===== config.mk =====
export PLATFORM = ihp-sg13g2
export DESIGN_NAME = lc3_pipeline_controller_flat
export DESIGN_NICKNAME = d
export VERILOG_FILES = /design/src/rtl/lc3_pipeline_controller_if.sv /design/src/rtl/lc3_pipeline_controller.sv /design/src/flat_wrapper.sv
export SDC_FILE = /design/constraint.sdc
export NUM_CORES = 1
export LEC_CHECK = 0
export BUFFER_PORTS_ARGS = -buffer_cell sg13g2_buf_2
export CAP_MARGIN = 20
export CORE_AREA = 20 20 91 94
export CTS_BUF_LIST = sg13g2_buf_16
export CTS_CLUSTER_SIZE = 8
export DETAILED_ROUTE_END_ITERATION = 7
export DIE_AREA = 0 0 111 114
export PLACE_DENSITY_LB_ADDON = 0.3
export SLEW_MARGIN = 20
export SYNTH_ARGS = -nofsm -noshare
export SYNTH_HDL_FRONTEND = slang
export SYNTH_SLANG_ARGS = --single-unit

===== constraint.sdc =====
create_clock -name clk -period 1.7 [get_ports clk]
set_clock_uncertainty 0.1 [all_clocks]
set_input_delay 0.51 -clock clk [delete_from_list [all_inputs] [get_ports clk]]
set_output_delay 0.51 -clock clk [all_outputs]
set_load 0.1 [all_outputs]

===== src/rtl/lc3_pipeline_controller_if.sv =====
// rtl/lc3_pipeline_controller_if.sv - stage-enable and status bundle between LC-3 controller and datapath
interface lc3_pipeline_controller_if;
    logic [15:0] instr_dout;
    logic [15:0] ir_exec;
    logic [2:0]  psr;
    logic        complete_data;
    logic        enable_fetch;
    logic        enable_decode;
    logic        enable_execute;
    logic        enable_writeback;
    logic        enable_update_pc;
    logic        br_taken;
    logic [1:0]  mem_state;
    logic        mem_timeout;

    modport master (
        input  instr_dout, ir_exec, psr, complete_data,
        output enable_fetch, enable_decode, enable_execute, enable_writeback,
               enable_update_pc, br_taken, mem_state, mem_timeout
    );

    modport slave (
        output instr_dout, ir_exec, psr, complete_data,
        input  enable_fetch, enable_decode, enable_execute, enable_writeback,
               enable_update_pc, br_taken, mem_state, mem_timeout
    );
endinterface


===== src/rtl/lc3_pipeline_controller.sv =====
// rtl/lc3_pipeline_controller.sv - LC-3 five-stage pipeline sequencer: fill, memory stalls, branch bubbles
module lc3_pipeline_controller #(
    parameter int FILL_DEPTH  = 4,
    parameter int BR_BUBBLES  = 2,
    parameter int MEM_TIMEOUT = 64
) (
    input logic                       clk,
    input logic                       rst,
    lc3_pipeline_controller_if.master ctrl_io
);
    localparam int FW = $clog2(FILL_DEPTH + 1);
    localparam int BW = $clog2(BR_BUBBLES + 1);
    localparam int TW = $clog2(MEM_TIMEOUT + 1);
    localparam logic [FW-1:0] FILL_LAST = FW'(FILL_DEPTH - 1);
    localparam logic [FW-1:0] FILL_DEC  = FW'(1);
    localparam logic [FW-1:0] FILL_EXE  = FW'(2);
    localparam logic [FW-1:0] FILL_WB   = FW'(3);
    localparam logic [BW-1:0] BUB_LAST  = BW'(BR_BUBBLES - 1);
    localparam logic [TW-1:0] TO_LAST   = TW'(MEM_TIMEOUT - 1);

    localparam logic [3:0] OP_BR  = 4'b0000;
    localparam logic [3:0] OP_JMP = 4'b1100;
    localparam logic [3:0] OP_LD  = 4'b0010;
    localparam logic [3:0] OP_LDR = 4'b0110;
    localparam logic [3:0] OP_LDI = 4'b1010;
    localparam logic [3:0] OP_ST  = 4'b0011;
    localparam logic [3:0] OP_STR = 4'b0111;
    localparam logic [3:0] OP_STI = 4'b1011;

    localparam logic [1:0] MS_READ  = 2'b00;
    localparam logic [1:0] MS_IND   = 2'b01;
    localparam logic [1:0] MS_WRITE = 2'b10;
    localparam logic [1:0] MS_IDLE  = 2'b11;

    typedef enum logic [1:0] {ST_FILL, ST_RUN, ST_MEM, ST_CTRL} state_e;

    state_e        state_q, state_d;
    logic [FW-1:0] fill_cnt_q, fill_cnt_d;
    logic [BW-1:0] bub_cnt_q, bub_cnt_d;
    logic [TW-1:0] wait_cnt_q, wait_cnt_d;
    logic          mem_load_q, mem_load_d;
    logic          mem_ind_q, mem_ind_d;
    logic          mem_phase_q, mem_phase_d;
    logic          hold_mem_q, hold_mem_d;
    logic          hold_ctrl_q, hold_ctrl_d;

    logic          en_fetch_q, en_fetch_d;
    logic          en_decode_q, en_decode_d;
    logic          en_execute_q, en_execute_d;
    logic          en_writeback_q, en_writeback_d;
    logic          en_update_pc_q, en_update_pc_d;
    logic          br_taken_q, br_taken_d;
    logic [1:0]    mem_state_q, mem_state_d;
    logic          mem_timeout_q, mem_timeout_d;

    logic [3:0] op_exec, op_dec;
    logic       exec_is_load, exec_is_store, exec_is_mem, exec_is_ind, dec_is_ctrl;
    logic       mem_hit, ctrl_hit, cd_final, timeout_hit, br_cond;
    logic       unused_bits;

    assign op_exec       = ctrl_io.ir_exec[15:12];
    assign op_dec        = ctrl_io.instr_dout[15:12];
    assign exec_is_load  = (op_exec == OP_LD) || (op_exec == OP_LDR) || (op_exec == OP_LDI);
    assign exec_is_store = (op_exec == OP_ST) || (op_exec == OP_STR) || (op_exec == OP_STI);
    assign exec_is_mem   = exec_is_load || exec_is_store;
    assign exec_is_ind   = (op_exec == OP_LDI) || (op_exec == OP_STI);
    assign dec_is_ctrl   = (op_dec == OP_BR) || (op_dec == OP_JMP);
    assign unused_bits   = ^{ctrl_io.instr_dout[11:0], ctrl_io.ir_exec[8:0]};

    // The cycle right after a stall retires the stalled instruction, so it must not re-trigger.
    assign mem_hit     = (state_q == ST_RUN) && en_execute_q && !hold_mem_q && exec_is_mem;
    assign ctrl_hit    = (state_q == ST_RUN) && en_decode_q && !hold_ctrl_q && dec_is_ctrl;
    assign cd_final    = !(mem_ind_q && !mem_phase_q);
    assign timeout_hit = (state_q == ST_MEM) && !ctrl_io.complete_data && (wait_cnt_q == TO_LAST);
    assign br_cond     = (op_exec == OP_JMP) ||
                         ((op_exec == OP_BR) && (|(ctrl_io.ir_exec[11:9] & ctrl_io.psr)));

    always_ff @(posedge clk or posedge rst) begin
        if (rst) begin
            state_q        <= ST_FILL;
            fill_cnt_q     <= '0;
            bub_cnt_q      <= '0;
            wait_cnt_q     <= '0;
            mem_load_q     <= 1'b0;
            mem_ind_q      <= 1'b0;
            mem_phase_q    <= 1'b0;
            hold_mem_q     <= 1'b0;
            hold_ctrl_q    <= 1'b0;
            en_fetch_q     <= 1'b0;
            en_decode_q    <= 1'b0;
            en_execute_q   <= 1'b0;
            en_writeback_q <= 1'b0;
            en_update_pc_q <= 1'b0;
            br_taken_q     <= 1'b0;
            mem_state_q    <= MS_IDLE;
            mem_timeout_q  <= 1'b0;
        end else begin
            state_q        <= state_d;
            fill_cnt_q     <= fill_cnt_d;
            bub_cnt_q      <= bub_cnt_d;
            wait_cnt_q     <= wait_cnt_d;
            mem_load_q     <= mem_load_d;
            mem_ind_q      <= mem_ind_d;
            mem_phase_q    <= mem_phase_d;
            hold_mem_q     <= hold_mem_d;
            hold_ctrl_q    <= hold_ctrl_d;
            en_fetch_q     <= en_fetch_d;
            en_decode_q    <= en_decode_d;
            en_execute_q   <= en_execute_d;
            en_writeback_q <= en_writeback_d;
            en_update_pc_q <= en_update_pc_d;
            br_taken_q     <= br_taken_d;
            mem_state_q    <= mem_state_d;
            mem_timeout_q  <= mem_timeout_d;
        end
    end

    always_comb begin
        state_d     = state_q;
        fill_cnt_d  = fill_cnt_q;
        bub_cnt_d   = bub_cnt_q;
        wait_cnt_d  = wait_cnt_q;
        mem_load_d  = mem_load_q;
        mem_ind_d   = mem_ind_q;
        mem_phase_d = mem_phase_q;
        hold_mem_d  = 1'b0;
        hold_ctrl_d = 1'b0;
        case (state_q)
            ST_FILL: begin
                if (fill_cnt_q == FILL_LAST) begin
                    state_d = ST_RUN;
                end else begin
                    fill_cnt_d = fill_cnt_q + FW'(1);
                end
            end
            ST_RUN: begin
                if (mem_hit) begin
                    state_d     = ST_MEM;
                    mem_load_d  = exec_is_load;
                    mem_ind_d   = exec_is_ind;
                    mem_phase_d = 1'b0;
                    wait_cnt_d  = '0;
                end else if (ctrl_hit) begin
                    state_d   = ST_CTRL;
                    bub_cnt_d = '0;
                end
            end
            ST_MEM: begin
                if (ctrl_io.complete_data) begin
                    wait_cnt_d = '0;
                    if (cd_final) begin
                        state_d    = ST_RUN;
                        hold_mem_d = 1'b1;
                    end else begin
                        mem_phase_d = 1'b1;
                    end
                end else if (timeout_hit) begin
                    state_d    = ST_RUN;
                    hold_mem_d = 1'b1;
                end else begin
                    wait_cnt_d = wait_cnt_q + TW'(1);
                end
            end
            default: begin
                if (bub_cnt_q == BUB_LAST) begin
                    state_d     = ST_RUN;
                    hold_ctrl_d = 1'b1;
                end else begin
                    bub_cnt_d = bub_cnt_q + BW'(1);
                end
            end
        endcase
    end

    always_comb begin
        en_fetch_d     = en_fetch_q;
        en_decode_d    = en_decode_q;
        en_execute_d   = en_execute_q;
        en_writeback_d = en_writeback_q;
        en_update_pc_d = en_update_pc_q;
        br_taken_d     = 1'b0;
        mem_state_d    = MS_IDLE;
        mem_timeout_d  = mem_timeout_q;
        case (state_q)
            ST_FILL: begin
                en_fetch_d     = 1'b1;
                en_update_pc_d = 1'b1;
                en_decode_d    = en_decode_q    || (fill_cnt_q >= FILL_DEC);
                en_execute_d   = en_execute_q   || (fill_cnt_q >= FILL_EXE);
                en_writeback_d = en_writeback_q || (fill_cnt_q >= FILL_WB);
                if (fill_cnt_q == FILL_LAST) begin
                    {en_fetch_d, en_decode_d, en_execute_d, en_writeback_d, en_update_pc_d} = '1;
                end
            end
            ST_RUN: begin
                {en_fetch_d, en_decode_d, en_execute_d, en_writeback_d, en_update_pc_d} = '1;
                if (mem_hit) begin
                    {en_fetch_d, en_decode_d, en_execute_d, en_update_pc_d} = '0;
                    en_writeback_d = exec_is_load;
                    mem_state_d    = exec_is_ind ? MS_IND : (exec_is_load ? MS_READ : MS_WRITE);
                end else if (ctrl_hit) begin
                    en_fetch_d     = 1'b0;
                    en_update_pc_d = 1'b0;
                end
            end
            ST_MEM: begin
                mem_state_d = mem_state_q;
                if (ctrl_io.complete_data) begin
                    if (cd_final) begin
                        {en_fetch_d, en_decode_d, en_execute_d, en_writeback_d, en_update_pc_d} = '1;
                        mem_state_d = MS_IDLE;
                    end else begin
                        mem_state_d = mem_load_q ? MS_READ : MS_WRITE;
                    end
                end else if (timeout_hit) begin
                    {en_fetch_d, en_decode_d, en_execute_d, en_writeback_d, en_update_pc_d} = '1;
                    mem_state_d   = MS_IDLE;
                    mem_timeout_d = 1'b1;
                end
            end
            default: begin
                if (bub_cnt_q == BUB_LAST) begin
                    en_fetch_d     = 1'b1;
                    en_update_pc_d = 1'b1;
                    br_taken_d     = br_cond;
                end
            end
        endcase
    end

    assign ctrl_io.enable_fetch     = en_fetch_q;
    assign ctrl_io.enable_decode    = en_decode_q;
    assign ctrl_io.enable_execute   = en_execute_q;
    assign ctrl_io.enable_writeback = en_writeback_q;
    assign ctrl_io.enable_update_pc = en_update_pc_q;
    assign ctrl_io.br_taken         = br_taken_q;
    assign ctrl_io.mem_state        = mem_state_q;
    assign ctrl_io.mem_timeout      = mem_timeout_q;
endmodule

===== src/flat_wrapper.sv =====
// flat-port wrapper written by rule: the top's interface ports become plain ports
module lc3_pipeline_controller_flat 
#(
    parameter int FILL_DEPTH  = 4,
    parameter int BR_BUBBLES  = 2,
    parameter int MEM_TIMEOUT = 64
)
  (clk, rst, ctrl_io_instr_dout, ctrl_io_ir_exec, ctrl_io_psr, ctrl_io_complete_data, ctrl_io_enable_fetch, ctrl_io_enable_decode, ctrl_io_enable_execute, ctrl_io_enable_writeback, ctrl_io_enable_update_pc, ctrl_io_br_taken, ctrl_io_mem_state, ctrl_io_mem_timeout);
  lc3_pipeline_controller_if ctrl_io_i ();
  input logic clk;
  input logic rst;
  input wire logic [$bits(ctrl_io_i.instr_dout)-1:0] ctrl_io_instr_dout;
  input wire logic [$bits(ctrl_io_i.ir_exec)-1:0] ctrl_io_ir_exec;
  input wire logic [$bits(ctrl_io_i.psr)-1:0] ctrl_io_psr;
  input wire logic [$bits(ctrl_io_i.complete_data)-1:0] ctrl_io_complete_data;
  output wire logic [$bits(ctrl_io_i.enable_fetch)-1:0] ctrl_io_enable_fetch;
  output wire logic [$bits(ctrl_io_i.enable_decode)-1:0] ctrl_io_enable_decode;
  output wire logic [$bits(ctrl_io_i.enable_execute)-1:0] ctrl_io_enable_execute;
  output wire logic [$bits(ctrl_io_i.enable_writeback)-1:0] ctrl_io_enable_writeback;
  output wire logic [$bits(ctrl_io_i.enable_update_pc)-1:0] ctrl_io_enable_update_pc;
  output wire logic [$bits(ctrl_io_i.br_taken)-1:0] ctrl_io_br_taken;
  output wire logic [$bits(ctrl_io_i.mem_state)-1:0] ctrl_io_mem_state;
  output wire logic [$bits(ctrl_io_i.mem_timeout)-1:0] ctrl_io_mem_timeout;
  assign ctrl_io_i.instr_dout = ctrl_io_instr_dout;
  assign ctrl_io_i.ir_exec = ctrl_io_ir_exec;
  assign ctrl_io_i.psr = ctrl_io_psr;
  assign ctrl_io_i.complete_data = ctrl_io_complete_data;
  assign ctrl_io_enable_fetch = ctrl_io_i.enable_fetch;
  assign ctrl_io_enable_decode = ctrl_io_i.enable_decode;
  assign ctrl_io_enable_execute = ctrl_io_i.enable_execute;
  assign ctrl_io_enable_writeback = ctrl_io_i.enable_writeback;
  assign ctrl_io_enable_update_pc = ctrl_io_i.enable_update_pc;
  assign ctrl_io_br_taken = ctrl_io_i.br_taken;
  assign ctrl_io_mem_state = ctrl_io_i.mem_state;
  assign ctrl_io_mem_timeout = ctrl_io_i.mem_timeout;
  lc3_pipeline_controller #(.FILL_DEPTH(FILL_DEPTH), .BR_BUBBLES(BR_BUBBLES), .MEM_TIMEOUT(MEM_TIMEOUT)) u_core (.clk(clk), .rst(rst), .ctrl_io(ctrl_io_i));
endmodule

===== ihp-sg13g2_excerpts/config.mk =====
# From ihp-sg13g2/config.mk (excerpt)
# A value set with ?= is a default, which the design's own settings replace.
export DONT_USE_CELLS += \
sg13g2_lgcp_1 \
sg13g2_sighold \
sg13g2_slgcp_1 \
sg13g2_dfrbp_2
export MIN_ROUTING_LAYER    ?= Metal2
export MAX_ROUTING_LAYER    ?= Metal5

===== ihp-sg13g2_excerpts/tech.lef =====
# From ihp-sg13g2/lef/sg13g2_tech.lef (excerpt)
LAYER Metal2
  TYPE ROUTING ;
  DIRECTION VERTICAL ;
  PITCH 0.48 ;
  WIDTH 0.20 ;
END Metal2
LAYER Metal3
  TYPE ROUTING ;
  DIRECTION HORIZONTAL ;
  PITCH 0.42 ;
  WIDTH 0.20 ;
END Metal3
LAYER Metal4
  TYPE ROUTING ;
  DIRECTION VERTICAL ;
  PITCH 0.48 ;
  WIDTH 0.20 ;
END Metal4
LAYER Metal5
  TYPE ROUTING ;
  DIRECTION HORIZONTAL ;
  PITCH 0.42 ;
  WIDTH 0.20 ;
END Metal5
# From ihp-sg13g2/lef/sg13g2_stdcell.lef (excerpt)
SITE CoreSite
  CLASS CORE ;
  SIZE 0.48 BY 3.78 ;
END CoreSite

===== ihp-sg13g2_excerpts/setRC.tcl =====
# From ihp-sg13g2/setRC.tcl (excerpt)
# Resistance in kohm and capacitance in pF, per um of wire. Final timing uses extracted values instead.
set_layer_rc -layer Metal2 -resistance 2.53519E-03 -capacitance 1.69121E-04
set_layer_rc -layer Metal3 -resistance 1.54329E-03 -capacitance 1.82832E-04
set_layer_rc -layer Metal4 -resistance 6.31424E-04 -capacitance 1.66454E-04
set_layer_rc -layer Metal5 -resistance 6.84051E-04 -capacitance 8.57431E-05
set_wire_rc -signal -resistance 2.07259E-03 -capacitance 1.73072E-04
set_wire_rc -clock -resistance 2.48603E-03 -capacitance 1.44812E-04

===== ihp-sg13g2_excerpts/cells.lib =====
/* An excerpt, not the whole library; the values are those that the flow read. It holds, for a
   selection of cell families, the type with the most total area after synthesis. It also covers
   part of the worst setup path after synthesis. Some of that path's arcs have their delay table, in
   full. Further tables are examples, with their first few index points only. Other cells,
   attributes and tables are omitted. */
/* ihp-sg13g2/lib/sg13g2_stdcell_typ_1p20V_25C.lib */
library (sg13g2_stdcell_typ_1p20V_25C) {
  delay_model : table_lookup;
  capacitive_load_unit (1,pf);
  leakage_power_unit : "1pW";
  time_unit : "1ns";
  voltage_unit : "1V";
  nom_temperature : 25;
  nom_voltage : 1.2;
  operating_conditions (sg13g2_stdcell_typ_1p20V_25C) {
    process : 1;
    temperature : 25;
    voltage : 1.2;
  }
  lu_table_template (TIMING_DELAY_7x7ds1) {
    variable_1 : input_net_transition;
    variable_2 : total_output_net_capacitance;
  }
  power_lut_template (passive_POWER_7x1ds1) {
    variable_1 : input_transition_time;
  }
  cell (sg13g2_a21oi_1) {
    area : 9.072;
    cell_leakage_power : 114.477;
    pin (Y) {
      direction : "output";
      function : "!((A1*A2)+B1)";
    }
    pin (A1) {
      direction : "input";
      capacitance : 0.00301392;
    }
    pin (A2) {
      direction : "input";
      capacitance : 0.00304949;
    }
    pin (B1) {
      direction : "input";
      capacitance : 0.00287829;
    }
  }
  cell (sg13g2_buf_1) {
    area : 7.2576;
    pin (X) {
      direction : "output";
      function : "A";
      timing () {
        related_pin : "A";
        timing_sense : positive_unate;
        timing_type : combinational;
        cell_rise (TIMING_DELAY_7x7ds1) {
          index_1 ("0.0186, 0.0966, 0.174, 0.3294, 0.6408, 1.263, 2.5074");
          index_2 ("0.001, 0.0234, 0.039, 0.0648, 0.108, 0.18, 0.3");
          values ( \
            "0.0497009, 0.115315, 0.158891, 0.230819, 0.350969, 0.551218, 0.884669", \
            "0.0829743, 0.149228, 0.192875, 0.26469, 0.385024, 0.585176, 0.91895", \
            "0.103788, 0.170779, 0.214343, 0.286279, 0.406452, 0.606907, 0.940268", \
            "0.132908, 0.202704, 0.246186, 0.317797, 0.437829, 0.63809, 0.971759", \
            "0.172056, 0.249008, 0.292117, 0.363637, 0.483223, 0.683356, 1.01661", \
            "0.224761, 0.315172, 0.358203, 0.429152, 0.5489, 0.747993, 1.08054", \
            "0.295565, 0.406667, 0.45348, 0.525325, 0.64542, 0.845755, 1.1786" \
          );
        }
      }
    }
    pin (A) {
      direction : "input";
      capacitance : 0.00226339;
    }
  }
  cell (sg13g2_dfrbpq_1) {
    area : 48.9888;
    cell_leakage_power : 510.516;
    pin (Q) {
      direction : "output";
      function : "IQ";
      timing () {
        related_pin : "CLK";
        timing_sense : non_unate;
        timing_type : rising_edge;
        cell_rise (TIMING_DELAY_7x7ds1) {
          index_1 ("0.0186, 0.0966, 0.174, 0.3294, 0.6408, 1.263, 2.5074");
          index_2 ("0.001, 0.0234, 0.039, 0.0648, 0.108, 0.18, 0.3");
          values ( \
            "0.156312, 0.221556, 0.264872, 0.336742, 0.456284, 0.655461, 0.98727", \
            "0.193883, 0.259702, 0.303134, 0.374646, 0.494267, 0.693571, 1.02603", \
            "0.219552, 0.28525, 0.328671, 0.400172, 0.519756, 0.718981, 1.05283", \
            "0.258003, 0.323679, 0.367198, 0.438686, 0.558207, 0.75734, 1.0894", \
            "0.313349, 0.378983, 0.422406, 0.494019, 0.613563, 0.812697, 1.14462", \
            "0.389671, 0.455303, 0.498808, 0.570266, 0.689911, 0.889149, 1.22102", \
            "0.492522, 0.55849, 0.601935, 0.673454, 0.793027, 0.992345, 1.32417" \
          );
        }
      }
    }
    pin (CLK) {
      direction : "input";
      capacitance : 0.00276968;
      internal_power () {
        rise_power (passive_POWER_7x1ds1) {
          index_1 ("0.0186, 0.0966");
          values ( \
            "0.0110468, 0.0106605" \
          );
        }
      }
    }
    pin (D) {
      direction : "input";
      capacitance : 0.00141962;
    }
    pin (RESET_B) {
      direction : "input";
      capacitance : 0.00508666;
    }
    ff (IQ,IQN) {
      clear : "RESET_B'";
      clocked_on : "CLK";
      next_state : "D";
    }
  }
  cell (sg13g2_nand2_1) {
    area : 7.2576;
    cell_leakage_power : 81.2456;
    pin (Y) {
      direction : "output";
      function : "!(A*B)";
    }
    pin (A) {
      direction : "input";
      capacitance : 0.00288593;
    }
    pin (B) {
      direction : "input";
      capacitance : 0.00297812;
    }
  }
  cell (sg13g2_nor2_1) {
    area : 7.2576;
    cell_leakage_power : 82.9235;
    pin (Y) {
      direction : "output";
      function : "!(A+B)";
    }
    pin (A) {
      direction : "input";
      capacitance : 0.00304068;
    }
    pin (B) {
      direction : "input";
      capacitance : 0.00291906;
    }
  }
  cell (sg13g2_o21ai_1) {
    area : 9.072;
    cell_leakage_power : 126.64;
    pin (Y) {
      direction : "output";
      function : "!((A1+A2)*B1)";
    }
    pin (A1) {
      direction : "input";
      capacitance : 0.00337155;
    }
    pin (A2) {
      direction : "input";
      capacitance : 0.0033406;
    }
    pin (B1) {
      direction : "input";
      capacitance : 0.00320963;
    }
  }
}

# [Cells and area after synthesis, for the excerpt's cell types]
[synth_cells_by_type] cell_type="dfrbpq_1" n=27 total_area_um2=1322.7
[synth_cells_by_type] cell_type="a21oi_1" n=13 total_area_um2=117.9
[synth_cells_by_type] cell_type="nand2_1" n=15 total_area_um2=108.9
[synth_cells_by_type] cell_type="o21ai_1" n=11 total_area_um2=99.8
[synth_cells_by_type] cell_type="nor2_1" n=11 total_area_um2=79.8
[synth_cells_by_type] cell_type="buf_1" n=2 total_area_um2=14.5
[synth_cells_by_type] cell_type="types not in the excerpt (22)" n=71 total_area_um2=747.3
[synth_cells_by_type] cell_type="total" n=150 total_area_um2=2490.9

# [Cell delays on the worst setup path before layout]
# Ideal clock, no wire load.
[synth_path_start] kind="register to output" launch_clock_arrival_ns=0.0000
[synth_arcs] cell_type="dfrbpq_1" arc="CLK->Q" edge_in_out="rise->rise" input_transition_ns=0.0000 load_pF=0.1051 cell_delay_ns=0.4392
[synth_arcs] cell_type="buf_1" arc="A->X" edge_in_out="rise->rise" input_transition_ns=0.4307 load_pF=0.1000 cell_delay_ns=0.4304
[synth_capture] t_arrival_ns=0.8696 required_ns=1.0900 slack_ns=0.2204

==> flow_metrics.py <==
metrics = {
    "logic_synthesis": {
        "synth_compound_area_share_pct": 15.72,
        "synth_area_leader_cell": "dfrbpq_1",
        "synth_comb_area_leader": "simple AND/OR/NAND/NOR gates",
        "yosys.area_share.simple_pct": 23.02,
        "synth_area_leaders": "dfrbpq_1, a21oi_1, nand2_1, o21ai_1, nor2_1",
        "synthTopCellsByCount": "dfrbpq_1, nand2_1, inv_1",
        "syn_inst": 150,
        "synth_top_cell_area_share_pct": 53.10,
        "synth.net_count": 188,
        "yosys_warnings": 1,
        "ys_types": 28,
        "syn-mean-instance-area_um2": 16.61,
        "ys.flop_type": "dfrbpq_1",
        "seq_area_frac_synth_pct": 53.10,
        "mappedNetlistArea_um2": 2491,
        "ys_ff_latch": 27,
        "muxShareOfSynthArea_pct": 1.457,
        "synth_xor_xnor_area_share_pct": 1.748,
        "post-synth-top-count-cell": "dfrbpq_1",
    },
    "detailed_routing": {
        "wl_per_cell_um": 24.61,
        "postRouteWirelength_um": 4578,
        "drcViolationCount": 0,
        "dr.pass1.iters": 4,
        "vias_per_cell": 6.441,
        "vias": 1198,
        "antenna_left": 0,
        "drt_first_iter_violations": 111,
    },
    "cells_and_area": {
        "drive_above_1_share_pct": 17.20,
        "antenna_cells": 0,
        "syn_to_final_growth_pct": 19.16,
        "fin_nets": 225,
    },
    "setup_path": {
        "cp.required_ps": 1600,
        "r2r_cells": 4,
        "rr_startpoint": "u_core.wait_cnt_q[1]",
        "timing.rr.end": "u_core.wait_cnt_q[3]",
        "cp_max_fo": 5,
        "cp-start-kind": "primary input",
        "critPathCaptureType": "flop",
        "cp.arrival_ps": 1290,
        "criticalPathCategory": "in -> reg",
        "r2r_setup_slack_ps": 340,
    },
    "sta": {
        "drv_fanout": 0,
        "grt_setup_unrepaired": "false",
        "drv_slew": 0,
        "hold_viol_final": 0,
        "max_freq_mhz": 719.7,
        "fin_setup_tns_ps": 0,
        "hold_slack_ps": 176.4,
        "finalSetupViolCount": 0,
        "tightest_slew_ps": 282.0,
        "slew_headroom_pct": 88.75,
        "min_period_ps": 1389,
        "fin_crit_sh_pct": 81.73,
    },
    "clocking": {
        "postCtsResizedCells": 0,
        "cts-root-buf": "buf_16",
        "cts_inserted_buffers": 5,
        "htreeDepth": 2,
        "hold_buffers": 0,
        "clockBufferDepth": 2,
        "postCtsSetupBuffers": 0,
        "cts_tree": "done",
        "clkLatencyLatePin_ps": 130,
        "cts_sinks": 27,
        "cts.reportedPaths.clkPinSlew_ps": 20,
    },
    "floorplanning": {
        "well_tap_count": 0,
        "die_area_um2": 12650,
        "start_util_pct": 51.89,
        "io_pins": 47,
        "rows": 18,
        "coreArea_um2": 4801,
        "die_w_um": 111,
        "die_h_um": 114,
    },
    "global_route": {
        "grt_overflow_total": 0,
        "grt_pass1_vias": 1152,
        "grt_use_total_pct": 5.314,
        "antenna_found_initial": 0,
        "grt_pass1_wl_um": 7315,
        "grt_start_max_net_pins": 9,
    },
    "outcome": {
        "outcome": "complete, no violations",
    },
    "placement": {
        "portBuffers": 25,
        "dp.final_hpwl_um": 3608,
        "gp_congestion": 0.5314,
    },
    "power": {
        "peakVddDrop_v": 0.004998,
        "p_leak_nw": 133.3,
        "power.density_nw_per_um2": 808.6,
    },
    "hold_path": {
        "hold_path_depth": 1,
        "hp-start": "u_core.wait_cnt_q[6]",
        "whs_endpoint": "u_core.wait_cnt_q[6]",
        "hp-class": "reg -> reg",
    },
    "run": {
        "cap_violations": 0,
    },
}
-- critical path: stages --
cell	delay [ps]
buf_2	60
and2_1	100
or4_1	260
a22oi_1	230
a21oi_1	120
-- cells in the final DEF (no fill, tap or decap), drive strengths merged, types with 3 or more instances in the layout --
| cell | instances |
|---|---|
| buf | 39 |
| inv | 15 |
| nor3 | 4 |
| nor2 | 11 |
| dfrbpq | 27 |
| a21oi | 13 |
| and2 | 5 |
| a221oi | 4 |
| a22oi | 6 |
| a21o | 4 |
| nor4 | 3 |
| nor2b | 4 |
| nand3b | 3 |
| nand2 | 15 |
| or2 | 5 |
| nand2b | 4 |
| o21ai | 11 |
-- report_power, final --
group | total, W | switching (W) | internal, W
Combinational | 0.000654 | 0.000454 | 0.000200
Sequential | 0.00114 | 0.0000799 | 0.00106
Clock | 0.000608 | 0.000178 | 0.000430
-- how the worst max path moves through the flow --
stage	from	endpoint	cells past startpoint
2_1_floorplan	u_core.ctrl_io.enable_fetch	ctrl_io_enable_update_pc	1
3_3_place_gp	ctrl_io_ir_exec[15]	u_core.wait_cnt_q[1]	5
3_5_place_dp	ctrl_io_ir_exec[15]	u_core.wait_cnt_q[1]	5
4_1_cts	ctrl_io_ir_exec[15]	u_core.wait_cnt_q[1]	5
5_1_grt	u_core.wait_cnt_q[1]	u_core.wait_cnt_q[3]	4
6_report	ctrl_io_ir_exec[15]	u_core.wait_cnt_q[1]	5
-- kinds of logic after synthesis --
family | count (synthesis)
flops | 27
simple gates | 62
buf+inv | 18
xor+xnor | 3
compound gates | 38
mux | 2
-- per-layer routing --
metal / track usage (%) / up-vias / routed length (um)
Metal1: - / 619 / -
Metal3: 7.978 / 39 / 1978
Metal4: 0 / 0 / 197
Metal5: 0 / - / 0
Metal2: 14.19 / 540 / 2402
-- sequential cells by signal (all words and copies together) (netlist names), 2 cells and up --
| name | cells |
|---|---|
| u_core.fill_cnt_q | 3 |
| u_core.bub_cnt_q | 2 |
| u_core.wait_cnt_q | 7 |
| u_core.ctrl_io.mem_state | 2 |
| u_core.state_q | 2 |
-- stage by stage --
stage	instance area, um2	std cells	total power [W]	worst slack [ps]	utilization, %
after floorplan	2491	150	0.001659	220.4	-
after global placement	2736	180	0.001771	190.0	56.99
after detailed placement	2736	180	0.001795	180.5	56.99
after CTS	2968	186	0.002411	319.8	61.83
after global routing	2968	186	0.002497	221.4	61.83
final	2968	186	0.002400	310.6	61.83
-- final cells by class --
class / count / area [um2]
Clock buffer: 5 / 226.8
Clock inverter: 1 / 5.443
Fill cell: 247 / 1833
Inverter: 14 / 76.20
Multi-Input combinational cell: 105 / 1045
Sequential cell: 27 / 1323
Timing Repair Buffer: 34 / 292.1
(Power assumes the default switching activity.)
